The PDK used here is ASAP7 with modified .lib files: the timing, capacitance and power values were changed, while the .lef, .gds and wire RC files are unchanged. All results below are for the modified .lib, and differ from what the original PDK gives.

===== src/rtl/uart_pkg.sv =====
// ---------------------------------------------------------------------------
// uart_pkg : shared types and constants for the UART receiver
// Rev 1.0
// ---------------------------------------------------------------------------
`default_nettype none

package uart_pkg;

  localparam int DATA_BITS = 8;

  typedef enum logic [1:0] {
    IDLE  = 2'd0,
    START = 2'd1,
    DATA  = 2'd2,
    STOP  = 2'd3
  } uart_rx_state_t;

endpackage

`default_nettype wire


===== src/rtl/sync_2ff.sv =====
// ---------------------------------------------------------------------------
// sync_2ff : two-flop synchronizer for a single asynchronous bit
// Rev 1.0
// ---------------------------------------------------------------------------
`default_nettype none

module sync_2ff #(
  parameter logic RESET_VAL = 1'b1
) (
  input  logic clk,
  input  logic reset,
  input  logic d_i,
  output logic q_o
);

  logic meta_q;
  logic sync_q;

  always_ff @(posedge clk) begin
    if (!reset) begin
      meta_q <= RESET_VAL;
      sync_q <= RESET_VAL;
    end else begin
      meta_q <= d_i;
      sync_q <= meta_q;
    end
  end

  assign q_o = sync_q;

endmodule

`default_nettype wire


===== src/rtl/uart_rx.sv =====
// ---------------------------------------------------------------------------
// uart_rx : 8N1 UART receiver, LSB first, mid-bit sampling on the system clock
// Rev 1.0
// ---------------------------------------------------------------------------
`default_nettype none

module uart_rx
  import uart_pkg::*;
#(
  parameter int TICKS_PER_BIT = 87
) (
  input  logic       clk,
  input  logic       reset,
  input  logic       rx,
  output logic [7:0] data_out,
  output logic       valid
);

  localparam int CNT_W = $clog2(TICKS_PER_BIT);
  localparam int IDX_W = $clog2(DATA_BITS);
  localparam logic [CNT_W-1:0] HALF_CNT = CNT_W'((TICKS_PER_BIT - 1) / 2);
  localparam logic [CNT_W-1:0] FULL_CNT = CNT_W'(TICKS_PER_BIT - 1);
  localparam logic [IDX_W-1:0] LAST_IDX = IDX_W'(DATA_BITS - 1);

  logic rx_s;

  uart_rx_state_t           state_q, state_d;
  logic [CNT_W-1:0]         cnt_q, cnt_d;
  logic [IDX_W-1:0]         idx_q, idx_d;
  logic [DATA_BITS-1:0]     shift_q, shift_d;
  logic [DATA_BITS-1:0]     data_q, data_d;
  logic                     valid_q, valid_d;

  sync_2ff #(
    .RESET_VAL (1'b1)
  ) u_sync (
    .clk   (clk),
    .reset (reset),
    .d_i   (rx),
    .q_o   (rx_s)
  );

  always_ff @(posedge clk) begin
    if (!reset) begin
      state_q <= IDLE;
      cnt_q   <= '0;
      idx_q   <= '0;
      shift_q <= '0;
      data_q  <= '0;
      valid_q <= 1'b0;
    end else begin
      state_q <= state_d;
      cnt_q   <= cnt_d;
      idx_q   <= idx_d;
      shift_q <= shift_d;
      data_q  <= data_d;
      valid_q <= valid_d;
    end
  end

  always_comb begin
    state_d = state_q;
    unique case (state_q)
      IDLE:  if (!rx_s) state_d = START;
      START: if (cnt_q == HALF_CNT) state_d = rx_s ? IDLE : DATA;
      DATA:  if (cnt_q == FULL_CNT && idx_q == LAST_IDX) state_d = STOP;
      STOP:  if (cnt_q == FULL_CNT) state_d = IDLE;
      default: state_d = IDLE;
    endcase
  end

  // Counter always restarts at zero on each sample point, so the next
  // sample lands one full bit period later, i.e. mid-bit again.
  always_comb begin
    cnt_d   = cnt_q + 1'b1;
    idx_d   = idx_q;
    shift_d = shift_q;
    data_d  = data_q;
    valid_d = 1'b0;
    unique case (state_q)
      IDLE: begin
        cnt_d = '0;
        idx_d = '0;
      end
      START: begin
        if (cnt_q == HALF_CNT) begin
          cnt_d = '0;
          idx_d = '0;
        end
      end
      DATA: begin
        if (cnt_q == FULL_CNT) begin
          cnt_d          = '0;
          shift_d[idx_q] = rx_s;
          idx_d          = idx_q + 1'b1;
        end
      end
      STOP: begin
        if (cnt_q == FULL_CNT) begin
          cnt_d   = '0;
          data_d  = shift_q;
          valid_d = 1'b1;
        end
      end
      default: begin
        cnt_d = '0;
      end
    endcase
  end

  assign data_out = data_q;
  assign valid    = valid_q;

endmodule

`default_nettype wire


===== config.mk =====
export PLATFORM = asap7
export DESIGN_NAME = uart_rx
export DESIGN_NICKNAME = d
export VERILOG_FILES = /design/src/rtl/uart_pkg.sv /design/src/rtl/sync_2ff.sv /design/src/rtl/uart_rx.sv
export SDC_FILE = /design/constraint.sdc
export NUM_CORES = 1
export LEC_CHECK = 0
export ABC_AREA = 0
export BUFFER_PORTS_ARGS = -buffer_cell BUFx4_ASAP7_75t_R
export CORE_ASPECT_RATIO = 1.75
export CORE_MARGIN = 0.5
export CORE_UTILIZATION = 30
export CORNER = TC
export CTS_CLUSTER_SIZE = 40
export DETAILED_ROUTE_END_ITERATION = 10
export GPL_ROUTABILITY_DRIVEN = 0
export HOLD_SLACK_MARGIN = 2.0
export PLACE_DENSITY = 0.57
export SLEW_MARGIN = 20
export SYNTH_ARGS = -nofsm -noshare
export SYNTH_HDL_FRONTEND = slang
export SYNTH_SLANG_ARGS = --single-unit
export TC_NLDM_LIB_FILES = /design/modified/asap7sc7p5t_AO_RVT_TT_nldm_211120.lib /design/modified/asap7sc7p5t_INVBUF_RVT_TT_nldm_220122.lib /design/modified/asap7sc7p5t_OA_RVT_TT_nldm_211120.lib /design/modified/asap7sc7p5t_SIMPLE_RVT_TT_nldm_211120.lib /design/modified/asap7sc7p5t_SEQ_RVT_TT_nldm_220123.lib

===== constraint.sdc =====
# times in ps, capacitances in fF
create_clock -name clk -period 390 [get_ports clk]
set_input_delay 39 -clock clk [delete_from_list [all_inputs] [get_ports clk]]
set_output_delay 39 -clock clk [all_outputs]
set_load 5 [all_outputs]

===== asap7_excerpts/config.mk =====
# Some lines of asap7/config.mk
# A value set with ?= is a default, which the design's own settings replace.
export DONT_USE_CELLS          = *x1p*_ASAP7* *xp*_ASAP7*
export DONT_USE_CELLS          += SDF* ICG*
export PLACE_DENSITY ?= 0.60
export MIN_ROUTING_LAYER       ?= M2
export MIN_CLK_ROUTING_LAYER   ?= M4
export MAX_ROUTING_LAYER       ?= M7

===== asap7_excerpts/tech.lef =====
# Some lines of asap7/lef/asap7_tech_1x_201209.lef
LAYER M2
  TYPE ROUTING ;
  DIRECTION HORIZONTAL ;
  WIDTH 0.018 ;
  PITCH 0.045 0.036 ;
END M2
LAYER M3
  TYPE ROUTING ;
  DIRECTION VERTICAL ;
  PITCH 0.036 ;
  WIDTH 0.018 ;
END M3
LAYER M4
  TYPE ROUTING ;
  DIRECTION HORIZONTAL ;
  PITCH 0.048 ;
  WIDTH 0.024 ;
END M4
LAYER M5
  TYPE ROUTING ;
  DIRECTION VERTICAL ;
  PITCH 0.048 ;
  WIDTH 0.024 ;
END M5
LAYER M6
  TYPE ROUTING ;
  DIRECTION HORIZONTAL ;
  PITCH 0.064 ;
  WIDTH 0.032 ;
END M6
LAYER M7
  TYPE ROUTING ;
  DIRECTION VERTICAL ;
  PITCH 0.064 ;
  WIDTH 0.032 ;
  TYPE ROUTING ;
  DIRECTION VERTICAL ;
END M7
# Some lines of asap7/lef/asap7sc7p5t_28_R_1x_220121a.lef
SITE asap7sc7p5t
  CLASS CORE ;
  SIZE 0.054 BY 0.270 ;
END asap7sc7p5t

===== asap7_excerpts/setRC.tcl =====
# Some lines of asap7/setRC.tcl
# kohm/um and fF/um, for estimates until the routed wires are extracted.
set_layer_rc -layer M2 -resistance 4.62311E-02 -capacitance 1.84542E-01
set_layer_rc -layer M3 -resistance 3.63251E-02 -capacitance 1.53955E-01
set_layer_rc -layer M4 -resistance 2.03083E-02 -capacitance 1.89434E-01
set_layer_rc -layer M5 -resistance 1.93005E-02 -capacitance 1.71593E-01
set_layer_rc -layer M6 -resistance 1.18619E-02 -capacitance 1.76146E-01
set_layer_rc -layer M7 -resistance 1.25311E-02 -capacitance 1.47030E-01
set_wire_rc -signal -resistance 3.23151E-02 -capacitance 1.73323E-01
set_wire_rc -clock -resistance 5.13971E-02 -capacitance 1.44549E-01

===== asap7_excerpts/modified/cells.lib =====
/* Modified .lib (not the original ASAP7 values) */
/* An excerpt, not the whole library; the values are the modified ones that the flow read. It holds,
   for a selection of cell families, the type with the most instances after synthesis of run 1. Some
   cells of the worst setup path after synthesis of run 1 are included. Some of that path's arcs
   have their delay table, with only the index points near the path's slews and loads. Of an arc's
   conditions, only those that set its delay on the path are kept. Further tables are examples, with
   their first few index points only. All files have the units and conditions of the first. Other
   cells, attributes and tables are omitted. */
/* /design/modified/asap7sc7p5t_AO_RVT_TT_nldm_211120.lib (modified) */
library (asap7sc7p5t_AO_RVT_TT_nldm_211120) {
  delay_model : table_lookup;
  capacitive_load_unit (1,ff);
  leakage_power_unit : "1pW";
  time_unit : "1ps";
  voltage_unit : "1V";
  nom_voltage : 0.7;
  lu_table_template (delay_template_7x7_x1) {
    variable_1 : input_net_transition;
    variable_2 : total_output_net_capacitance;
  }
  cell (AO21x1_ASAP7_75t_R) {
    area : 0.08748;
    leakage_power () {
      value : 162.586;
    }
    pin (Y) {
      direction : output;
      function : "(A1 * A2) + (B)";
      timing () {
        related_pin : "A1";
        timing_sense : positive_unate;
        timing_type : combinational;
        cell_rise (delay_template_7x7_x1) {
          index_1 ("5, 10");
          index_2 ("0.72, 1.44");
          values ( \
            "22.3819, 26.7749", \
            "23.8691, 28.26" \
          );
        }
      }
    }
    pin (A1) {
      direction : input;
      capacitance : 0.533784;
    }
    pin (A2) {
      direction : input;
      capacitance : 0.547219;
    }
    pin (B) {
      direction : input;
      capacitance : 0.547908;
    }
  }
}
/* /design/modified/asap7sc7p5t_INVBUF_RVT_TT_nldm_220122.lib (modified) */
library (asap7sc7p5t_INVBUF_RVT_TT_nldm_211120) {
  lu_table_template (delay_template_7x7_x1) {
    variable_1 : input_net_transition;
    variable_2 : total_output_net_capacitance;
  }
  cell (BUFx12f_ASAP7_75t_R) {
    area : 0.26244;
    pin (Y) {
      direction : output;
      function : "A";
      timing () {
        related_pin : "A";
        timing_sense : positive_unate;
        timing_type : combinational;
        cell_fall (delay_template_7x7_x1) {
          index_1 ("5, 10, 20");
          index_2 ("5.76, 11.52");
          values ( \
            "17.0658, 19.5443", \
            "19.0275, 21.5127", \
            "22.7036, 25.1797" \
          );
        }
      }
    }
    pin (A) {
      direction : input;
      capacitance : 2.78803;
    }
  }
  cell (BUFx2_ASAP7_75t_R) {
    area : 0.0729;
    leakage_power () {
      value : 181.447;
    }
    pin (Y) {
      direction : output;
      function : "A";
    }
    pin (A) {
      direction : input;
      capacitance : 0.635792;
    }
  }
  cell (BUFx6f_ASAP7_75t_R) {
    area : 0.1458;
    pin (Y) {
      direction : output;
      function : "A";
      timing () {
        related_pin : "A";
        timing_sense : positive_unate;
        timing_type : combinational;
        cell_fall (delay_template_7x7_x1) {
          index_1 ("20, 40");
          index_2 ("2.88, 5.76, 11.52, 23.04");
          values ( \
            "22.3234, 24.6528, 28.609, 35.6498", \
            "28.6374, 31.0824, 35.176, 42.2746" \
          );
        }
      }
    }
    pin (A) {
      direction : input;
      capacitance : 1.43142;
    }
  }
  cell (INVx1_ASAP7_75t_R) {
    area : 0.04374;
    leakage_power () {
      value : 66.5064;
    }
    pin (Y) {
      direction : output;
      function : "!A";
      timing () {
        related_pin : "A";
        timing_sense : negative_unate;
        timing_type : combinational;
        cell_rise (delay_template_7x7_x1) {
          index_1 ("5, 10");
          index_2 ("0.72, 1.44, 2.88");
          values ( \
            "5.87108, 8.36506, 13.2392", \
            "7.39446, 9.87351, 14.716" \
          );
        }
      }
    }
    pin (A) {
      direction : input;
      capacitance : 0.582732;
    }
  }
}
/* /design/modified/asap7sc7p5t_OA_RVT_TT_nldm_211120.lib (modified) */
library (asap7sc7p5t_OA_RVT_TT_nldm_211120) {
  lu_table_template (delay_template_7x7_x1) {
    variable_1 : input_net_transition;
    variable_2 : total_output_net_capacitance;
  }
  power_lut_template (power_template_7x7_x1) {
    variable_1 : input_transition_time;
    variable_2 : total_output_net_capacitance;
  }
  cell (OA211x2_ASAP7_75t_R) {
    area : 0.11664;
    leakage_power () {
      value : 179.044;
    }
    pin (Y) {
      direction : output;
      function : "(A1 * B * C) + (A2 * B * C)";
      timing () {
        related_pin : "B";
        timing_sense : positive_unate;
        timing_type : combinational;
        when : "(A1 * A2 * C)";
        cell_fall (delay_template_7x7_x1) {
          index_1 ("10, 20");
          index_2 ("1.44, 2.88");
          values ( \
            "53.4113, 59.2732", \
            "58.1969, 64.0305" \
          );
        }
      }
      internal_power () {
        related_pin : "C";
        when : "(!A1 * A2 * B)";
        rise_power (power_template_7x7_x1) {
          index_1 ("5, 10, 20");
          index_2 ("1.44, 2.88, 5.76");
          values ( \
            "0.103997, 0.107413, 0.111778", \
            "0.102908, 0.106401, 0.111065", \
            "0.102132, 0.105357, 0.109741" \
          );
        }
      }
    }
    pin (A1) {
      direction : input;
      capacitance : 0.536901;
    }
    pin (A2) {
      direction : input;
      capacitance : 0.568599;
    }
    pin (B) {
      direction : input;
      capacitance : 0.433193;
    }
    pin (C) {
      direction : input;
      capacitance : 0.444899;
    }
  }
}
/* /design/modified/asap7sc7p5t_SIMPLE_RVT_TT_nldm_211120.lib (modified) */
library (asap7sc7p5t_SIMPLE_RVT_TT_nldm_211120) {
  lu_table_template (delay_template_7x7_x1) {
    variable_1 : input_net_transition;
    variable_2 : total_output_net_capacitance;
  }
  power_lut_template (power_template_7x7_x1) {
    variable_1 : input_transition_time;
    variable_2 : total_output_net_capacitance;
  }
  cell (AND3x1_ASAP7_75t_R) {
    area : 0.08748;
    leakage_power () {
      value : 99.7524;
    }
    pin (Y) {
      direction : output;
      function : "(A * B * C)";
      timing () {
        related_pin : "A";
        timing_sense : positive_unate;
        timing_type : combinational;
        cell_rise (delay_template_7x7_x1) {
          index_1 ("5, 10, 20");
          index_2 ("0.72, 1.44");
          values ( \
            "24.0935, 28.2542", \
            "25.5189, 29.7316", \
            "28.6716, 32.7632" \
          );
        }
      }
    }
    pin (A) {
      direction : input;
      capacitance : 0.719501;
    }
    pin (B) {
      direction : input;
      capacitance : 0.674678;
    }
    pin (C) {
      direction : input;
      capacitance : 0.673794;
    }
  }
  cell (NAND2x1_ASAP7_75t_R) {
    area : 0.08748;
    leakage_power () {
      value : 130.467;
    }
    pin (Y) {
      direction : output;
      function : "(!A) + (!B)";
      timing () {
        related_pin : "A";
        timing_sense : negative_unate;
        timing_type : combinational;
        cell_rise (delay_template_7x7_x1) {
          index_1 ("5, 10, 20");
          index_2 ("0.72, 1.44");
          values ( \
            "9.13185, 11.7403", \
            "10.6414, 13.3355", \
            "13.8606, 16.504" \
          );
        }
      }
    }
    pin (A) {
      direction : input;
      capacitance : 1.0793;
    }
    pin (B) {
      direction : input;
      capacitance : 1.07946;
    }
  }
  cell (NOR2x1_ASAP7_75t_R) {
    area : 0.08748;
    leakage_power () {
      value : 111.605;
    }
    pin (Y) {
      direction : output;
      function : "(!A * !B)";
      timing () {
        related_pin : "A";
        timing_sense : negative_unate;
        timing_type : combinational;
        cell_rise (delay_template_7x7_x1) {
          index_1 ("5, 10, 20");
          index_2 ("0.72, 1.44, 2.88");
          values ( \
            "8.16661, 10.6354, 15.4988", \
            "9.48967, 11.9779, 16.8667", \
            "11.5903, 14.3591, 19.2741" \
          );
        }
      }
    }
    pin (A) {
      direction : input;
      capacitance : 1.09148;
    }
    pin (B) {
      direction : input;
      capacitance : 1.10873;
    }
  }
  cell (OR2x2_ASAP7_75t_R) {
    area : 0.08748;
    pin (Y) {
      direction : output;
      function : "(A) + (B)";
      timing () {
        related_pin : "A";
        timing_sense : positive_unate;
        timing_type : combinational;
        cell_fall (delay_template_7x7_x1) {
          index_1 ("40, 80");
          index_2 ("1.44, 2.88");
          values ( \
            "46.2795, 51.2885", \
            "56.155, 61.4601" \
          );
        }
      }
    }
    pin (A) {
      direction : input;
      capacitance : 0.526986;
    }
    pin (B) {
      direction : input;
      capacitance : 0.541595;
    }
  }
  cell (OR3x1_ASAP7_75t_R) {
    area : 0.08748;
    pin (Y) {
      direction : output;
      function : "(A) + (B) + (C)";
      timing () {
        related_pin : "B";
        timing_sense : positive_unate;
        timing_type : combinational;
        cell_fall (delay_template_7x7_x1) {
          index_1 ("5, 10");
          index_2 ("0.72, 1.44, 2.88");
          values ( \
            "39.7738, 44.9923, 53.5732", \
            "41.4274, 46.6265, 55.2363" \
          );
        }
      }
    }
    pin (A) {
      direction : input;
      capacitance : 0.615169;
    }
    pin (B) {
      direction : input;
      capacitance : 0.575184;
    }
    pin (C) {
      direction : input;
      capacitance : 0.575482;
    }
  }
  cell (OR4x1_ASAP7_75t_R) {
    area : 0.10206;
    leakage_power () {
      value : 116.363;
    }
    pin (Y) {
      direction : output;
      function : "(A) + (B) + (C) + (D)";
      internal_power () {
        related_pin : "D";
        rise_power (power_template_7x7_x1) {
          index_1 ("5, 10, 20");
          index_2 ("0.72, 1.44, 2.88");
          values ( \
            "0.0817659, 0.08513, 0.08806", \
            "0.0791523, 0.0823558, 0.0854309", \
            "0.0757773, 0.078106, 0.0809047" \
          );
        }
      }
    }
    pin (A) {
      direction : input;
      capacitance : 0.620022;
    }
    pin (B) {
      direction : input;
      capacitance : 0.573929;
    }
    pin (C) {
      direction : input;
      capacitance : 0.569688;
    }
    pin (D) {
      direction : input;
      capacitance : 0.589921;
    }
  }
  cell (OR5x1_ASAP7_75t_R) {
    area : 0.11664;
    pin (Y) {
      direction : output;
      function : "(A) + (B) + (C) + (D) + (E)";
      timing () {
        related_pin : "D";
        timing_sense : positive_unate;
        timing_type : combinational;
        cell_fall (delay_template_7x7_x1) {
          index_1 ("5, 10, 20, 40");
          index_2 ("0.72, 1.44, 2.88");
          values ( \
            "64.8017, 71.3567, 81.9183", \
            "66.4476, 73.0359, 83.5541", \
            "69.3779, 75.9403, 86.4947", \
            "74.5243, 81.1059, 91.6293" \
          );
        }
      }
    }
    pin (A) {
      direction : input;
      capacitance : 0.537327;
    }
    pin (B) {
      direction : input;
      capacitance : 0.488454;
    }
    pin (C) {
      direction : input;
      capacitance : 0.486726;
    }
    pin (D) {
      direction : input;
      capacitance : 0.487381;
    }
    pin (E) {
      direction : input;
      capacitance : 0.526182;
    }
  }
  cell (XOR2x2_ASAP7_75t_R) {
    area : 0.16038;
    leakage_power () {
      value : 344.585;
    }
    pin (Y) {
      direction : output;
      function : "(A * !B) + (!A * B)";
      timing () {
        related_pin : "A";
        timing_sense : positive_unate;
        timing_type : combinational;
        when : "!B";
        cell_rise (delay_template_7x7_x1) {
          index_1 ("5, 10, 20");
          index_2 ("1.44, 2.88");
          values ( \
            "17.9179, 20.9567", \
            "18.8562, 21.893", \
            "20.5961, 23.6186" \
          );
        }
      }
    }
    pin (A) {
      direction : input;
      capacitance : 0.874795;
    }
    pin (B) {
      direction : input;
      capacitance : 0.923429;
    }
  }
}
/* /design/modified/asap7sc7p5t_SEQ_RVT_TT_nldm_220123.lib (modified) */
library (asap7sc7p5t_SEQ_RVT_TT_nldm_220123) {
  lu_table_template (delay_template_7x7) {
    variable_1 : input_net_transition;
    variable_2 : total_output_net_capacitance;
  }
  power_lut_template (passive_power_template_7x1) {
    variable_1 : input_transition_time;
  }
  cell (DFFHQNx1_ASAP7_75t_R) {
    area : 0.2916;
    leakage_power () {
      value : 163.113;
    }
    pin (QN) {
      direction : output;
      function : "IQN";
      timing () {
        related_pin : "CLK";
        timing_sense : non_unate;
        timing_type : rising_edge;
        cell_fall (delay_template_7x7) {
          index_1 ("5, 10");
          index_2 ("2.88, 5.76, 11.52");
          values ( \
            "78.9862, 95.6374, 123.284", \
            "81.3154, 97.9671, 125.607" \
          );
        }
      }
    }
    pin (CLK) {
      direction : input;
      capacitance : 0.455747;
      internal_power () {
        when : "(!D * !QN)";
        fall_power (passive_power_template_7x1) {
          index_1 ("5, 10");
          values ( \
            "0.418901, 0.416396" \
          );
        }
      }
    }
    pin (D) {
      direction : input;
      capacitance : 0.536469;
    }
    ff (IQN,IQNN) {
      clocked_on : "CLK";
      next_state : "!D";
    }
  }
}

Results with the modified .lib:
=== Word level (Yosys, flattened, before mapping) ===
Cells that the tools add are included.

* Bits of input ports: 3
* Word-level logic and storage cells: 49
* Register bits: 31

* Equal/unequal tests: 11
* Reductions and logical operators: 10
* Add/subtract/negate cells: 2
* Order comparisons: 2
* Mux-type cells: 16

{| class="wikitable"
|+ Operators with widths
! operator !! number
|-
| case mux 7 bit (3 select lines) || 1
|-
| 2-to-1 mux 7 bit || 2
|-
| 2-to-1 mux 2 bit || 5
|-
| != test 2 bit, second input constant || 5
|-
| case mux 3 bit (3 select lines) || 1
|-
| bitwise mux 8 bit || 1
|-
| case mux 2 bit (4 select lines) || 1
|-
| adder 7 x 1 -> 7 bit, second input constant || 1
|-
| == test 7 x 6 -> 1 bit, second input constant || 1
|-
| == test 7 bit, second input constant || 1
|-
| 2-to-1 mux 3 bit || 2
|-
| AND reduction 2 bit || 3
|-
| == test 2 bit, second input constant || 2
|-
| less-than comparator 3 x 4 -> 1 bit, second input constant || 1
|-
| AND reduction 4 bit || 1
|-
| adder 3 x 1 -> 3 bit, second input constant || 1
|-
| demux 1 bit (select 3 bit) || 1
|-
| == test 3 bit, second input constant || 1
|-
| greater-or-equal comparator 3 x 1 -> 1 bit, second input constant || 1
|-
| AND reduction 3 bit || 1
|-
| nonzero test 3 bit || 1
|-
| == test 2 x 1 -> 1 bit, second input constant || 1
|-
| logical AND 1 bit || 2
|-
| zero test 2 bit || 1
|-
| other kinds (2) || 3
|}

=== Depth between registers and ports, before layout ===
Gate-level depths: netlist of run 1.

* Word-level depth: 5
* Depth in mapped cells: 7

=== Modules after synthesis ===
From an unflattened synthesis of run 1, not the netlist that was laid out.

* Cell total of the unflattened synthesis: 176
* Area, all modules: 22.468 um^2

{| class="wikitable"
|+ Modules (own cells, without submodules)
! module !! area each (um^2) !! times used !! cells each
|-
| uart_rx || 21.491 || 1 || 170
|-
| sync_2ff || 0.977 || 1 || 6
|}

=== Least setup slack after synthesis of run 1 ===
Ideal clock, no wire load.

* Kind: register -> register
* Start point: register cnt_q[1]
* End point: register data_q[2], in the netlist data_out[2]
* Arrival: 356.6 ps
* Clock period less this slack: 367.6 ps
* Library setup time: 11.0 ps
* Required time: 379.0 ps
* Buffers on the path: 2
* Setup slack: 22.4 ps
* Cell stages (with the launch flop): 7
* Path through: DFFHQNx1 -> OR2x2 -> OR5x1 -> BUFx6f -> BUFx12f -> OR3x1 -> OA211x2

* Cells in the longest elaborated chain, start to end: 2

{| class="wikitable"
|+ Ends and longest elaborated chain
! element !! line !! source
|-
| from (decl) || uart_rx.sv:28 || <nowiki>logic [CNT_W-1:0] cnt_q, cnt_d;</nowiki>
|-
| from (signal assigned) || uart_rx.sv:53 || <nowiki>cnt_q <= cnt_d;</nowiki>
|-
| == test 7 bit || uart_rx.sv:99 || <nowiki>if (cnt_q == FULL_CNT) begin</nowiki>
|-
| AND reduction 2 bit (no line) || -- ||
|-
| to (signal assigned) || uart_rx.sv:56 || <nowiki>data_q <= data_d;</nowiki>
|-
| to (decl) || uart_rx.sv:31 || <nowiki>logic [DATA_BITS-1:0] data_q, data_d;</nowiki>
|}

No other way between the ends.
A chain may end at the register's enable or synchronous reset.

=== Final worst setup path of run 1 ===
* Start point: register cnt_q[1]
* End point: register idx_q[0]

* Cells in the longest elaborated chain, start to end: 3
* Elaborated cells on any way between the ends: 5

{| class="wikitable"
|+ Ends and longest elaborated chain
! element !! line !! source
|-
| == test 7 bit or == test 7 x 6 -> 1 bit (tied branches) || uart_rx.sv:92, uart_rx.sv:86 ||
|-
| != test 2 bit (no line) || -- ||
|-
| AND reduction 3 bit (no line) (*) || -- ||
|-
| to (signal assigned) || uart_rx.sv:54 || <nowiki>idx_q <= idx_d;</nowiki>
|-
| to (decl) || uart_rx.sv:29 || <nowiki>logic [IDX_W-1:0] idx_q, idx_d;</nowiki>
|}

Every way passes the cells marked *; elsewhere a longest branch is shown, timed or not.

=== Cells and area after synthesis of run 1, for the excerpt's cell types ===
{| class="wikitable"
|+ Cells by type
! cell type !! number !! total area (um^2)
|-
| DFFHQNx1 || 31 || 9.040
|-
| INVx1 || 28 || 1.225
|-
| OA211x2 || 19 || 2.216
|-
| OR4x1 || 15 || 1.531
|-
| OR3x1 || 11 || 0.962
|-
| AND3x1 || 10 || 0.875
|-
| NAND2x1 || 8 || 0.700
|-
| AO21x1 || 7 || 0.612
|-
| BUFx2 || 7 || 0.510
|-
| OR2x2 || 4 || 0.350
|-
| BUFx6f || 3 || 0.437
|-
| NOR2x1 || 3 || 0.262
|-
| XOR2x2 || 2 || 0.321
|-
| OR5x1 || 2 || 0.233
|-
| BUFx12f || 1 || 0.262
|-
| other types (8) || 22 || 2.420
|-
| total || 173 || 21.957
|}

=== Slew, load and delay along the worst setup path after synthesis of run 1 ===
Ideal clock, no wire load.

* Kind: register -> register
* Launch clock arrival: 0.0 ps

{| class="wikitable"
|+ Arc by arc
! cell type !! timing arc !! edges !! slew at the input (ps) !! load (fF) !! arc delay (ps) !! output arrival (ps)
|-
| DFFHQNx1 || CLK -> QN || rise -> fall || 0.0 || 5.30 || 90.7 || 90.7
|-
| OR2x2 || A -> Y || fall -> fall || 67.3 || 0.49 || 49.6 || 140.2
|-
| OR5x1 || D -> Y || fall -> fall || 14.4 || 1.43 || 74.2 || 214.5
|-
| BUFx6f || A -> Y || fall -> fall || 31.7 || 7.88 || 29.9 || 244.4
|-
| BUFx12f || A -> Y || fall -> fall || 15.0 || 6.50 || 21.2 || 265.6
|-
| OR3x1 || B -> Y || fall -> fall || 9.5 || 0.43 || 39.2 || 304.7
|-
| OA211x2 || B -> Y || fall -> fall || 14.5 || 0.53 || 51.9 || 356.6
|}

* Arrival: 356.6 ps
* Required time: 379.0 ps
* Setup slack: 22.4 ps

Results with the modified .lib:
==> flow_summary.ini, run 1 <==
[die]
die_h_um = 12.3
die_w_um = 7.47
num_rows = 41
core_area_sq_um = 71.1
io_pins = 12
initial_utilization = 0.309
dieArea_sq_um = 92.0

[setup_path]
crit_path_end_kind = register
critical_path_class = register to register
start_kind = register
crit_fanout = 11
cp_data_required_time_ps = 440
cp.arrival_ps = 418
r2r_cells = 5

[timing]
tns_ps = 0
finalSetupViolations = 0
rsz0062_at_grt = no
finalHoldViolCount = 0
max_slew.worst_pin.slew_ps = 119
fmax_mhz = 2720
fin_ws_ps = 21.7
fin_crit_sh = 0.944
fin_skew_ps = 3.19
slew_headroom = 0.629
min_period_ps = 368
hold_slack_ps = 12.7
slew_viol_final = 0

[placement]
dpl.hpwl_um = 268
dp_slack_ps = 27.2
port_buffers = 11
placed_cells = 262

[flow_run]
maxCapViolCount = 0

[yosys]
yosys-top-cells-count = DFFHQNx1 (31), INVx1 (28), OA211x2 (19), OR4x1 (15), OR3x1 (11)
syn_avg_cell_area_sq_um = 0.127
synthDistinctLibCells = 23
ys_ff_latch = 31
synth_area_leaders = DFFHQNx1 (41%), OA211x2 (10%), OR4x1 (7.0%)
ys_async_sr_fraction = 0
postSynthCellCount = 173
syn_area_sq_um = 22.0
seq_area_frac_synth = 0.412
synth_top_area_cell = DFFHQNx1
synth_top_area_share = 0.412
yosysMostFrequentCell = DFFHQNx1
synth.yosys.warnings = 1
synth_ff_type = DFFHQNx1
syn-num-nets = 176

[routing]
viasPerCell = 5.70
totalWireLength_um = 391
via_count = 1540
drt_iter0_drc = 38
ant_nets = 0
wl_per_cell_um = 1.45
firstDrtPassIters = 3
route.detailed.drc = 0

[layout]
layout.nets = 190
num_antenna_cells = 0
fillCellCount = 388
fin_cells = 270
layout-drive-gt1-share = 0.309
area_growth_pct = 16.7

[grt]
grt_max_degree = 33
grt-ovfl-total = 0
grt_usage = 0.0573
grt_pass1_vias = 1470
grt_pass1_wl_um = 664

[clock_network]
numCtsBuffers = 5
post-cts-setup-buffers = 0
holdBufCountCts = 0
clk_pin_slew_ps = 21
numClockSinks = 31
cts_max_path_buffers = 2
htree_levels = 2
clockRootBuffer = BUFx4
cts_resized = 0
cts_tree = built
clock_latency_ps = 58

[pwr]
p_per_area_nw_per_um2 = 4810
p_leak_uw = 0.0259
ir_worst_vdd_mv = 1.28

[outcome]
status = completed

[min_path]
hp-class = input port to register
hold_depth = 2
==> critical path: stages, from the launching register on <==
cell      delay (ps)
DFFHQNx1          74
BUFx3             33
OR3x1             44
OR5x1             82
AO22x2            68
OA211x2           58
==> per-stage QoR <==
step | instance area (sq um) | total power (uW) | util
6_report | 25.6 | 123 | 0.360
5_1_grt | 25.6 | 127 | 0.360
4_1_cts | 25.6 | 125 | 0.360
3_5_place_dp | 24.9 | 75.9 | 0.350
3_3_place_gp | 24.9 | 75.9 | 0.350
2_1_floorplan | 22.0 | 75.2 | -
==> final timing paths <==
kind / start / to / slack, ps
setup / recovery: cnt_q[1]$_SDFF_PN0_ / idx_q[0]$_SDFFE_PN0P_ / 22
setup reg to reg: cnt_q[1]$_SDFF_PN0_ / idx_q[0]$_SDFFE_PN0P_ / 22
hold reg to reg: u_sync.meta_q$_SDFF_PN1_ / u_sync.q_o$_SDFF_PN1_ / 59
hold / removal: reset / u_sync.q_o$_SDFF_PN1_ / 13
==> metal layers <==
metal  wire [um]  vias up  part of all wire  global-route usage
M1             -      639                 -                   -
M2           136      831              0.35               0.104
M3           225       59              0.58               0.137
M4            19       11             0.049              0.0138
M5            10        0             0.026              0.0219
M6             0        0                 0                   0
M7             0        -                 0                   0
==> layout by cell type (no fill, tap or decap), drive strengths merged <==
| cell | count |
|---|---|
| OR4 | 15 |
| OR5 | 2 |
| INV | 30 |
| AO22 | 2 |
| OAI21 | 2 |
| AND2 | 6 |
| AOI21 | 1 |
| OA211 | 19 |
| AND4 | 6 |
| AO21 | 7 |
| DFFHQN | 31 |
| OR3 | 11 |
| NOR2 | 3 |
| XOR2 | 2 |
| AND5 | 3 |
| AND3 | 10 |
| NAND2 | 8 |
| OR2 | 4 |
| BUF | 25 |
| AOI221 | 1 |
==> report_power, final <==
group / switching, uW / internal (uW)
clock: 31.9 / 18.1
combinational: 3.14 / 1.02
sequential: 0.298 / 68.6
total: 35.3 / 87.8
==> state kept, by name (all words and copies together) (netlist names) <==
signal and flops:
data_out 8, shift_q 8, cnt_q 7, idx_q 3
state_q 2, u_sync.meta_q 1, u_sync.q_o 1, valid 1
==> logic make-up (layout without fill, tap and decap cells) <==
family                    count (synthesis)  count (layout)  synth area share
AOI/OAI and AO/OA                        32              32             0.167
xor gates and xnor gates                  2               2            0.0146
buffers and inverters                    40              55             0.115
DFF                                      31              31             0.412
and+or+nand+nor                          68              68             0.292
==> area by class of cell <==
type / count / area, sq um / share of cell area
timing repair buffer: 19 / 1.82 / 0.0711
sequential: 31 / 9.04 / 0.353
clock buffer: 6 / 0.656 / 0.0256
clock inverter: 2 / 0.0875 / 0.00341
inverter: 28 / 1.22 / 0.0478
multi-input combinational: 102 / 10.4 / 0.406
tap: 82 / 2.39 / 0.0933
No activity file was read; power rests on OpenSTA's default activity.
==> run 2, diff against run 1 <==
Settings changed: BUFFER_PORTS_ARGS -buffer_cell BUFx4_ASAP7_75t_R to unset, CORE_UTILIZATION 30 to 58, DONT_BUFFER_PORTS set to 1, PLACE_DENSITY 0.57 to 0.85.
Results with the modified .lib:
==> run 2 against run 1 <==
Against the previous run: final area is 6.8% lower; sequential share of layout area increased by 2.6 points; clock-buffer cell count is the same; routed wire length fell by 7.2%; utilization up 30 points; highest routed layer unchanged; flip-flop and latch count unchanged; via count up 0.13%.
==> flow_summary.ini, run 2 (synthesis results as in run 1) <==
[outcome]
status = completed

[grt]
grt-ovfl-total = 0
grt_max_degree = 23
grt_pass1_wl_um = 603
grt_pass1_vias = 1468
grt_usage = 0.0933

[timing]
slew_headroom = 0.634
fmax_mhz = 2810
rsz0062_at_grt = no
fin_ws_ps = 33.8
fin_crit_sh = 0.913
min_period_ps = 356
max_slew.worst_pin.slew_ps = 117
slew_viol_final = 0
finalSetupViolations = 0
tns_ps = 0
finalHoldViolCount = 0
fin_skew_ps = 4.30

[die]
num_rows = 29
dieArea_sq_um = 51.6
die_w_um = 5.65
initial_utilization = 0.611
io_pins = 12
core_area_sq_um = 35.9
die_h_um = 9.14

[routing]
ant_nets = 0
wl_per_cell_um = 1.53
route.detailed.drc = 0
drt_iter0_drc = 27
viasPerCell = 6.48
firstDrtPassIters = 2
totalWireLength_um = 363
via_count = 1542

[clock_network]
htree_levels = 2
clockRootBuffer = BUFx2
clock_latency_ps = 54
clk_pin_slew_ps = 30
cts_resized = 0
cts_tree = built
numClockSinks = 31
cts_max_path_buffers = 2
post-cts-setup-buffers = 0
holdBufCountCts = 3
numCtsBuffers = 5

[setup_path]
crit_path_end_kind = register
cp.arrival_ps = 405
worstPathCellList = OR2x2 > OR5x1 > BUFx3 > OR4x1 > OA211x2
path_buf_inv = 1
worst_path_largest_cell_delay_ps = 80
cp_data_required_time_ps = 439
crit_slowest_cell = DFFHQNx1
critical_path_class = register to register
crit_family = simple AND/OR/NAND/NOR gates
crit_fanout = 19
start_kind = register

[min_path]
hp-class = input port to register

[flow_run]
maxCapViolCount = 0

[pwr]
pwr-share-clk = 0.375
p_per_area_nw_per_um2 = 4830
switching_share = 0.293
p_seq_frac = 0.595
ir_worst_vdd_mv = 1.81
power.share.combinational = 0.030
internal-power_uw = 81.6
p_leak_uw = 0.0228
power.switching_uw = 33.8

[placement]
dp_slack_ps = 43.3
place_area_sq_um = 23.1
port_buffers = 0
dpl.hpwl_um = 261

[layout]
fin_util = 0.664
final_common_cell = DFFHQNx1
ff_latch_area_sq_um = 9.04
num_antenna_cells = 0
layout-drive-gt1-share = 0.278
fillCellCount = 199
multi_input_area_sq_um = 10.4
fin_area_sq_um = 23.9
layout.nets = 182
layout_common_cells = DFFHQNx1 (31), INVx1 (30), OA211x2 (19), OR4x1 (15), OR3x1 (11)
area_growth_pct = 8.70
## run 2: layout make-up
class | instances | area share
inverters | 28 | 0.0513
multi-input cells | 102 | 0.436
flip-flops and latches | 31 | 0.379
repair buffers | 11 | 0.0385
clock inverters | 2 | 0.00367
clock buffers | 6 | 0.0214
well taps | 58 | 0.0709
## run 2: power groups by stage
stage / registers [uW] / clock network [uW] / logic, uW
detailed placement: 71.7 / 0 / 2.46
CTS: 68.7 / 43.3 / 3.38
floorplan: 71.6 / 0 / 3.59
global placement: 71.7 / 0 / 2.41
global route: 68.7 / 46.1 / 3.54
finish: 68.7 / 43.3 / 3.40
## run 2: stage by stage
stage,hold slack (ps),cells,total power (uW)
2_1_floorplan,55.5,173,75.2
3_3_place_gp,31.2,227,74.1
3_5_place_dp,31.3,227,74.2
4_1_cts,5.33,238,115
5_1_grt,4.40,238,118
6_report,7.02,238,115
## run 2: final timing paths
path                                                from                      end  slack, ps  cells after the start
worst max-delay path                 cnt_q[2]$_SDFF_PN0_  shift_q[5]$_SDFFE_PN0P_         34                      5
worst min-delay path                               reset    idx_q[1]$_SDFFE_PN0P_          7                      2
worst max register to register       cnt_q[2]$_SDFF_PN0_  shift_q[5]$_SDFFE_PN0P_         34                      5
worst min register to register  u_sync.meta_q$_SDFF_PN1_    u_sync.q_o$_SDFF_PN1_         77                      2
## run 2: routing by layer
layer  track usage  part of all wire  up-vias  routed length [um]
M7               0                 0        -                   0
M6               0                 0        0                   0
M5          0.0309             0.025        0                   9
M4          0.0268             0.074       11                  27
M3           0.217              0.59       94                 215
M2           0.167              0.31      814                 111
M1               -                 -      623                   -
==> run 3, diff against run 2 <==
==> constraint.sdc (replaced) <==
# times in ps, capacitances in fF
create_clock -name clk -period 390 [get_ports clk]
set_input_delay 78 -clock clk [delete_from_list [all_inputs] [get_ports clk]]
set_output_delay 78 -clock clk [all_outputs]
set_load 5 [all_outputs]
Results with the modified .lib:
==> run 3 against run 2 <==
Against the previous run: setup slack got worse by 1.8 ps; critical path depth unchanged; clock power about the same; highest routed layer unchanged.
==> flow_summary.ini, run 3 (synthesis results as in run 1) <==
[setup_path]
crit_path_end_kind = register
critical_path_class = register to register
cp.arrival_ps = 406
crit_slowest_cell = DFFHQNx1
path_buf_inv = 1
crit_fanout = 19
r2r-start = cnt_q[2]$_SDFF_PN0_
worst_path_largest_cell_delay_ps = 80
start_kind = register
reg2reg_slack_ps = 32
cp_data_required_time_ps = 438
worstPathCellList = OR2x2 > OR5x1 > BUFx3 > OR4x1 > OA211x2
reg2reg_to = shift_q[5]$_SDFFE_PN0P_
crit_family = simple AND/OR/NAND/NOR gates
r2r_cells = 5

[timing]
fin_crit_sh = 0.918
finalSetupViolations = 0
slew_headroom = 0.641
tns_ps = 0
fin_skew_ps = 4.58
rsz0062_at_grt = no
fmax_mhz = 2790
slew_viol_final = 0
min_period_ps = 358
finalHoldViolCount = 0
max_slew.worst_pin.slew_ps = 115
hold_slack_ps = 17.4

[grt]
grt_pass1_vias = 1437
grt_pass1_wl_um = 591
grt-ovfl-total = 0
grt_max_degree = 33
grt_usage = 0.0914

[die]
core_area_sq_um = 35.9
io_pins = 12
num_rows = 29
dieArea_sq_um = 51.6
initial_utilization = 0.611
die_h_um = 9.14
die_w_um = 5.65

[layout]
layout-drive-gt1-share = 0.270
final_common_cell = DFFHQNx1
layout_common_cells = DFFHQNx1 (31), INVx1 (30), OA211x2 (19), OR4x1 (15), OR3x1 (11)
area_growth_pct = 8.04
layout.nets = 180
num_antenna_cells = 0

[clock_network]
cts_tree = built
clk_pin_slew_ps = 30
post-cts-setup-buffers = 0
cts_max_path_buffers = 2
numClockSinks = 31
numCtsBuffers = 5
clock_latency_ps = 54
htree_levels = 2
clockRootBuffer = BUFx2

[routing]
firstDrtPassIters = 2
totalWireLength_um = 359
drt_iter0_drc = 34
via_count = 1538
route.detailed.drc = 0
ant_nets = 0
wl_per_cell_um = 1.52
viasPerCell = 6.52

[pwr]
internal-power_uw = 81.4
p_leak_uw = 0.0225
power.share.combinational = 0.023
p_seq_frac = 0.601
pwr-share-clk = 0.376
p_per_area_nw_per_um2 = 4820
power.switching_uw = 32.9
switching_share = 0.288
ir_worst_vdd_mv = 1.81

[min_path]
hp-class = input port to register
hold_depth = 1
holdPathEnd = cnt_q[2]$_SDFF_PN0_
hold_path_startpoint = reset

[outcome]
status = completed

[flow_run]
maxCapViolCount = 0

[placement]
port_buffers = 0
dpl.hpwl_um = 261
-- run 3: metal layers --
| layer | global-route usage | wire length (um) | up-vias |
|---|---|---|---|
| M1 | - | - | 619 |
| M2 | 0.165 | 111 | 813 |
| M3 | 0.211 | 210 | 95 |
| M4 | 0.0268 | 27 | 11 |
| M5 | 0.0309 | 9 | 0 |
| M6 | 0 | 0 | 0 |
| M7 | 0 | 0 | - |
-- run 3: power groups by stage --
stage,clock network [uW],registers (uW),logic (uW)
6_report,43.0,68.7,2.65
4_1_cts,43.3,68.7,2.47
3_5_place_dp,0,71.7,2.46
3_3_place_gp,0,71.7,2.41
5_1_grt,46.1,68.7,2.76
2_1_floorplan,0,71.6,3.59
-- run 3: final cells by class --
cell class,count,area (sq um)
repair buffers,9,0.773
flip-flops and latches,31,9.04
clock buffers,6,0.510
fillers,201,12.2
inverters,28,1.22
well taps,58,1.69
multi-input cells,102,10.4
clock inverters,2,0.0875
-- run 3: what timing repair did --
item                                    CTS  global route
hold buffers                              0             1
endpoints found under the setup margin    0             0
hold endpoints to repair                  0             1
gates resized for setup                   0             0
-- run 3: worst max-delay path by stage --
stage,from,end,slack [ps],depth (start not counted)
after floorplan,cnt_q[1]$_SDFF_PN0_,data_out[2]$_SDFFE_PN0P_,22,6
after global placement,cnt_q[2]$_SDFF_PN0_,shift_q[5]$_SDFFE_PN0P_,44,5
after detailed placement,cnt_q[5]$_SDFF_PN0_,shift_q[1]$_SDFFE_PN0P_,43,5
after CTS,cnt_q[2]$_SDFF_PN0_,shift_q[1]$_SDFFE_PN0P_,34,5
after global routing,cnt_q[2]$_SDFF_PN0_,shift_q[5]$_SDFFE_PN0P_,25,5
final,cnt_q[2]$_SDFF_PN0_,shift_q[5]$_SDFFE_PN0P_,32,5
-- run 3: through the flow --
step / power (uW) / utilization / cell area [sq um] / setup slack [ps] / instances
after floorplan: 75.2 / - / 22.0 / 22.4 / 173
after global placement: 74.1 / 0.641 / 23.1 / 44.2 / 227
after detailed placement: 74.2 / 0.641 / 23.1 / 43.3 / 227
after CTS: 115 / 0.658 / 23.6 / 34.4 / 235
after global routing: 118 / 0.660 / 23.7 / 24.7 / 236
final: 114 / 0.660 / 23.7 / 32.0 / 236
